File: src/rtl/fpcmult_iter_sat.sv
// rtl/fpcmult_iter_sat.sv - iterative fixed-point complex multiplier, three-product form, wrap/saturate
module fpcmult_iter_sat #(
  parameter int n   = 32,
  parameter int d   = 16,
  parameter bit SAT = 1'b0
) (
  input  logic         clk,
  input  logic         reset,
  input  logic         recv_val,
  output logic         recv_rdy,
  input  logic [n-1:0] ar,
  input  logic [n-1:0] ac,
  input  logic [n-1:0] br,
  input  logic [n-1:0] bc,
  input  logic         conj,
  output logic         send_val,
  input  logic         send_rdy,
  output logic [n-1:0] cr,
  output logic [n-1:0] cc,
  output logic         ovf
);

  localparam int N1 = n + 1;
  localparam int W  = 2 * n + 2;
  localparam int RW = 2 * n + 4;
  localparam int CW = $clog2(n + 1);
  localparam logic [CW-1:0] CNT_LAST = CW'(n);
  localparam logic signed [RW-1:0] MAXV = {{(RW-n+1){1'b0}}, {(n-1){1'b1}}};
  localparam logic signed [RW-1:0] MINV = {{(RW-n+1){1'b1}}, {(n-1){1'b0}}};

  typedef enum logic [1:0] {IDLE, MUL, DONE} state_t;

  state_t                state_q, state_d;
  logic [1:0]            k_q, k_d;
  logic [CW-1:0]         cnt_q, cnt_d;
  logic signed [N1-1:0]  ac_q, ac_d, bcj_q, bcj_d, sa_q, sa_d, sb_q, sb_d;
  logic signed [N1-1:0]  mplier_q, mplier_d;
  logic signed [W-1:0]   mcand_q, mcand_d, acc_q, acc_d, p1_q, p1_d, p2_q, p2_d;
  logic [n-1:0]          cr_q, cr_d, cc_q, cc_d;
  logic                  ovf_q, ovf_d;

  logic                  accept;
  logic signed [N1-1:0]  ar_x, ac_x, br_x, bc_x, bcj_x, sa_x, sb_x;
  logic signed [W-1:0]   pp, acc_nx, prod_sh;
  logic signed [RW-1:0]  p1_x, p2_x, p3_x, rr, rc;
  logic                  ovf_r;

  function automatic logic signed [W-1:0] ext_w(input logic signed [N1-1:0] x);
    return {{(W-N1){x[N1-1]}}, x};
  endfunction

  function automatic logic [n-1:0] fit(input logic signed [RW-1:0] v);
    if (SAT && (v > MAXV)) return MAXV[n-1:0];
    if (SAT && (v < MINV)) return MINV[n-1:0];
    return v[n-1:0];
  endfunction

  assign ar_x  = {ar[n-1], ar};
  assign ac_x  = {ac[n-1], ac};
  assign br_x  = {br[n-1], br};
  assign bc_x  = {bc[n-1], bc};
  assign bcj_x = conj ? -bc_x : bc_x;
  assign sa_x  = ar_x + ac_x;
  assign sb_x  = br_x + bcj_x;

  // Serial signed multiply: the multiplier MSB carries negative weight, so its step subtracts.
  assign pp      = !mplier_q[0] ? '0 : ((cnt_q == CNT_LAST) ? -mcand_q : mcand_q);
  assign acc_nx  = acc_q + pp;
  assign prod_sh = acc_nx >>> d;

  assign p1_x  = {{(RW-W){p1_q[W-1]}}, p1_q};
  assign p2_x  = {{(RW-W){p2_q[W-1]}}, p2_q};
  assign p3_x  = {{(RW-W){prod_sh[W-1]}}, prod_sh};
  assign rr    = p1_x - p2_x;
  assign rc    = p3_x - p1_x - p2_x;
  assign ovf_r = (rr > MAXV) || (rr < MINV) || (rc > MAXV) || (rc < MINV);

  always_comb begin
    recv_rdy = 1'b0;
    case (state_q)
      IDLE:    recv_rdy = 1'b1;
      DONE:    recv_rdy = send_rdy;
      default: recv_rdy = 1'b0;
    endcase
  end

  assign accept   = recv_val && recv_rdy;
  assign send_val = (state_q == DONE);
  assign cr       = cr_q;
  assign cc       = cc_q;
  assign ovf      = ovf_q;

  always_comb begin
    state_d  = state_q;
    k_d      = k_q;
    cnt_d    = cnt_q;
    ac_d     = ac_q;
    bcj_d    = bcj_q;
    sa_d     = sa_q;
    sb_d     = sb_q;
    mplier_d = mplier_q;
    mcand_d  = mcand_q;
    acc_d    = acc_q;
    p1_d     = p1_q;
    p2_d     = p2_q;
    cr_d     = cr_q;
    cc_d     = cc_q;
    ovf_d    = ovf_q;

    case (state_q)
      MUL: begin
        acc_d    = acc_nx;
        mcand_d  = mcand_q <<< 1;
        mplier_d = mplier_q >>> 1;
        cnt_d    = cnt_q + CW'(1);
        if (cnt_q == CNT_LAST) begin
          cnt_d = '0;
          acc_d = '0;
          case (k_q)
            2'd0: begin
              p1_d     = prod_sh;
              mcand_d  = ext_w(ac_q);
              mplier_d = bcj_q;
              k_d      = 2'd1;
            end
            2'd1: begin
              p2_d     = prod_sh;
              mcand_d  = ext_w(sa_q);
              mplier_d = sb_q;
              k_d      = 2'd2;
            end
            default: begin
              cr_d    = fit(rr);
              cc_d    = fit(rc);
              ovf_d   = ovf_r;
              state_d = DONE;
            end
          endcase
        end
      end
      DONE: begin
        if (send_rdy) state_d = IDLE;
      end
      default: ;
    endcase

    // Only reachable from IDLE or DONE, since recv_rdy is low during MUL.
    if (accept) begin
      state_d  = MUL;
      k_d      = 2'd0;
      cnt_d    = '0;
      acc_d    = '0;
      mcand_d  = ext_w(ar_x);
      mplier_d = br_x;
      ac_d     = ac_x;
      bcj_d    = bcj_x;
      sa_d     = sa_x;
      sb_d     = sb_x;
    end
  end

  always_ff @(posedge clk) begin
    if (reset) begin
      state_q  <= IDLE;
      k_q      <= '0;
      cnt_q    <= '0;
      ac_q     <= '0;
      bcj_q    <= '0;
      sa_q     <= '0;
      sb_q     <= '0;
      mplier_q <= '0;
      mcand_q  <= '0;
      acc_q    <= '0;
      p1_q     <= '0;
      p2_q     <= '0;
      cr_q     <= '0;
      cc_q     <= '0;
      ovf_q    <= 1'b0;
    end else begin
      state_q  <= state_d;
      k_q      <= k_d;
      cnt_q    <= cnt_d;
      ac_q     <= ac_d;
      bcj_q    <= bcj_d;
      sa_q     <= sa_d;
      sb_q     <= sb_d;
      mplier_q <= mplier_d;
      mcand_q  <= mcand_d;
      acc_q    <= acc_d;
      p1_q     <= p1_d;
      p2_q     <= p2_d;
      cr_q     <= cr_d;
      cc_q     <= cc_d;
      ovf_q    <= ovf_d;
    end
  end

endmodule

File: config.mk
export PLATFORM = asap7
export DESIGN_NAME = fpcmult_iter_sat
export DESIGN_NICKNAME = d
export VERILOG_FILES = /design/src/rtl/fpcmult_iter_sat.sv
export SDC_FILE = /design/constraint.sdc
export NUM_CORES = 2
export LEC_CHECK = 0
export ABC_AREA = 1
export BUFFER_PORTS_ARGS = -buffer_cell BUFx2_ASAP7_75t_R
export CORE_MARGIN = 3
export CORE_UTILIZATION = 50
export CORNER = TC
export DETAILED_ROUTE_END_ITERATION = 8
export PLACE_DENSITY_LB_ADDON = 0.2
export SLEW_MARGIN = 0
export SYNTH_ARGS = -nofsm -noshare
export SYNTH_HDL_FRONTEND = slang
export SYNTH_SLANG_ARGS = --single-unit
File: constraint.sdc
# times in ps, capacitances in fF
create_clock -name clk -period 1065 [get_ports clk]
set_clock_uncertainty 10 [all_clocks]
set_input_delay 106.5 -clock clk [delete_from_list [all_inputs] [get_ports clk]]
set_output_delay 106.5 -clock clk [all_outputs]
set_load 3 [all_outputs]
==> impl_metrics.yaml <==
yosys:
  ys.flop_type: "DFFHQNx1"
  yosys_warnings: 1
  yosys.area.top_type: "DFFHQNx1"
  netlist_instances: 5419
  yosysTopAreaCellShare_pct: 22.3
  synth_comb_area_leader: "compound AO/OA/AOI/OAI gates"
  synth_seq_cells: 471
  synth_adder_area_share_pct: 2.08
  avgSynthCellArea_sq_um: 0.113
  post_synth_num_cell_types: 51
  yosys-top-cells-area: "DFFHQNx1 (22%), AO21x1 (8.0%), AND2x2 (6.8%), OA21x2 (6.7%), XOR2x2 (6.4%)"
  async_flop_share_pct: 0
  syn_nets: 5609
  ys_seq_area_share_pct: 22.3
  synthXorXnorAreaFrac_pct: 8.83
  syn_area_sq_um: 615
  synth_simple_gate_area_share_pct: 25.1
  synth_compound_area_share_pct: 32.8
global_route:
  globalRouteOverflowTotal: 0
  track_usage_pct: 9.65
  grt_pass1_vias: 39800
  grt_start_max_net_pins: 106
  grt_pass1_wl_mm: 21.5
setup_path:
  r2r_end: "ovf$_SDFFE_PP0P_"
  end_kind: "flop"
  critPathMaxFanout: 5
  reg2reg_from: "mcand_q[0]$_SDFFE_PP0P_"
  crit_required_ps: 1143
  critPathSlowestCell: "DFFHQNx2"
  rrSetupSlack_ps: -0.8
  cp.arrival_ps: 1144
  critPathMostFrequentCell: "AO21x1"
  slowest_delay_ps: 72
  worstSetupPathType: "reg2reg"
  r2r.worst_path.cells: 39
  worstSetupStartpointType: "flop"
sta:
  drv_slew: 0
  fin_crit_ps: 1066
  period_share_pct: 100
  tightest_slew_ps: 268
  setup_ws_ps: -0.782
  relSlewSlack_pct: 16.1
  fmax_mhz: 938
  hold-worst-slack_ps: 10.2
  rsz0062_at_grt: "true"
  setup_viol: 1
  hold_viol: 0
worst_hold_path:
  hold-path-endpoint: "ac_q[31]$_SDFFE_PP0P_"
  min-delay-start: "ac[31]"
  hold_path.class: "in2reg"
  hold_path_depth: 2
clocking:
  ctsHoldBuffers: 0
  cts-root-buf: "BUFx8"
  clock_latency_ps: 109
  clock_path_buffers: 3
  clkSlewWorstSetupHoldPaths_ps: 20
  cts.sinks: 471
  cts_tree: "built"
  h-tree-depth: 1
  cts_buffers: 29
placed_design:
  place_area_sq_um: 628
  dp_hpwl_mm: 11.2
  place.gp.congestion: 0.602
  placed_cells: 5790
  io_buffers: 199
routing:
  top_layer: "M5"
  initialDrtViolationCount: 669
  drt-total-wl_mm: 14.1
  dr.pass1.iters: 4
  m4_wirelength_mm: 1.31
  wl_per_cell_um: 2.40
  drtAntennaViolNets: 0
  routed-via-count: 44900
  vias_per_cell: 7.63
  dr_wl_m3_mm: 6.54
  m2_length_mm: 5.95
  drc: 0
floorplan:
  die_area_sq_um: 1690
  pin_count: 200
  die_w_um: 41.1
  core-area_sq_um: 1220
  rows: 129
  die_h_um: 41.1
  start_util_pct: 50.4
final_layout:
  stdcell_count: 5877
  postLayoutCoreUtil_pct: 53.0
  area_growth_pct: 5.23
  final_area_sq_um: 647
  nNetsFinal: 5722
  drive_gt1_share_pct: 32.2
  final.fill_count: 6659
  diodes: 0
pwr:
  power_mw: 1.70
  power.leakage_nw: 632
  power.density_nw_per_um2: 2630
  ir_drop_uv: 1600
status:
  violations: "setup timing"
  outcome: "finished with violations"
run:
  max-cap-violations: 0
==> worst max path at each step <==
| stage | from | cells past startpoint | slack, ps | endpoint |
|---|---|---|---|---|
| finish | mcand_q[0]$_SDFFE_PP0P_ | 39 | -0.8 | ovf$_SDFFE_PP0P_ |
| detailed placement | cnt_q[1]$_SDFFE_PP0P_ | 39 | -21 | ovf$_SDFFE_PP0P_ |
| CTS | cnt_q[0]$_SDFFE_PP0P_ | 45 | 0.4 | ovf$_SDFFE_PP0P_ |
| floorplan | cnt_q[4]$_SDFFE_PP0P_ | 45 | 26 | ovf$_SDFFE_PP0P_ |
| global placement | cnt_q[1]$_SDFFE_PP0P_ | 39 | -6 | ovf$_SDFFE_PP0P_ |
| global route | cnt_q[0]$_SDFFE_PP0P_ | 45 | -35 | ovf$_SDFFE_PP0P_ |
==> metrics by stage <==
| step | TNS [ps] | worst slack, ps |
|---|---|---|
| finish | -0.782 | -0.782 |
| global placement | -5.58 | -5.58 |
| global route | -35.3 | -35.3 |
| floorplan | 0 | 26.4 |
| detailed placement | -21.2 | -21.2 |
| CTS | 0 | 0.376 |
==> state kept, by name, indices dropped and copies added (netlist names), 6 cells and up <==
| register | count |
|---|---|
| sb_q | 33 |
| cr | 32 |
| mcand_q | 66 |
| mplier_q | 33 |
| p2_q | 50 |
| cnt_q | 6 |
| p1_q | 50 |
| cc | 32 |
| bcj_q | 33 |
| sa_q | 33 |
| acc_q | 66 |
| ac_q | 32 |
==> cell type report <==
| cell class | count | area, sq um | area share (%) |
|---|---|---|---|
| clock buffers | 44 | 12.8 | 1.98 |
| multi-input cells | 3885 | 423 | 65.4 |
| clock inverters | 9 | 1.91 | 0.295 |
| repair buffers | 307 | 24.9 | 3.85 |
| inverters | 838 | 37.3 | 5.76 |
| well taps | 323 | 9.42 | 1.46 |
| flip-flops and latches | 471 | 137 | 21.2 |
==> layout by cell type (no fill, tap or decap), drive strengths merged, types with 4 or more instances in the layout <==
cell,n
AO22,133
AND4,16
OA211,42
OAI22,18
NOR3,44
AOI21,331
AO32,33
AO21,564
INV,843
XOR2,248
AOI22,33
NAND2,352
MAJ,9
CKINVDC,4
AND3,113
DFFHQN,471
XNOR2,90
OR2,41
OAI21,209
AND2,481
AOI221,23
FA,57
OA21,405
NOR2,467
AO221,59
OR3,50
BUF,351
NAND3,58
==> critical path, delay by kind of cell (launching register included) <==
family,cells,cell delay [ps]
AND/OR/NAND/NOR,20,384
AO/OA/AOI/OAI,12,291
buffers and inverters,2,48
adder cells (fa/ha/maj),1,63
XOR/XNOR,4,166
flip-flops,1,72
==> where the power goes <==
part / leakage (nW) / internal (mW) / switching, mW
sequential: 105 / 0.568 / 0.0261
combinational: 506 / 0.283 / 0.353
clock: 21.6 / 0.264 / 0.209
==> cells in the mapped netlist (16+ instances only) <==
library cell and instances:
AOI22x1 33, AND2x2 480, XNOR2x2 88, AOI21x1 331, NAND3x1 55, OR2x2 41, BUFx3 17, NOR3x1 42
INVx2 18, AND4x1 16, AO32x1 33, NAND2x1 323, OA21x2 405, AND3x1 109, AO22x1 133, OAI22x1 18
NOR2x2 25, OR3x1 50, AO21x1 560, AOI221x1 23, NOR2x1 442, OAI21x1 209, XOR2x2 245, BUFx2 191
AO221x1 59, INVx1 818, FAx1 57, NAND2x2 29, OA211x2 42, DFFHQNx1 471
==> cell families after synthesis <==
| logic type | count (synthesis) |
|---|---|
| adders and majority gates | 66 |
| xor gates and xnor gates | 338 |
| buffers and inverters | 1063 |
| AOI/OAI and AO/OA | 1855 |
| and+or+nand+nor | 1626 |
| DFF | 471 |
==> what timing repair did <==
action,4_1_cts,5_1_grt
resized for setup,10,20
setup buffers,10,23
endpoints found under the setup margin,1,1
gates cloned,0,1
pin swaps,6,46
==> metal layers <==
| layer | vias up | global-route usage (%) |
|---|---|---|
| M1 | 17900 | - |
| M2 | 24800 | 24.1 |
| M3 | 1965 | 18.9 |
| M4 | 150 | 2.36 |
| M5 | 0 | 1.36 |
| M6 | 0 | 0 |
| M7 | - | 0 |
Note: power is estimated with default switching activity, not from simulation.
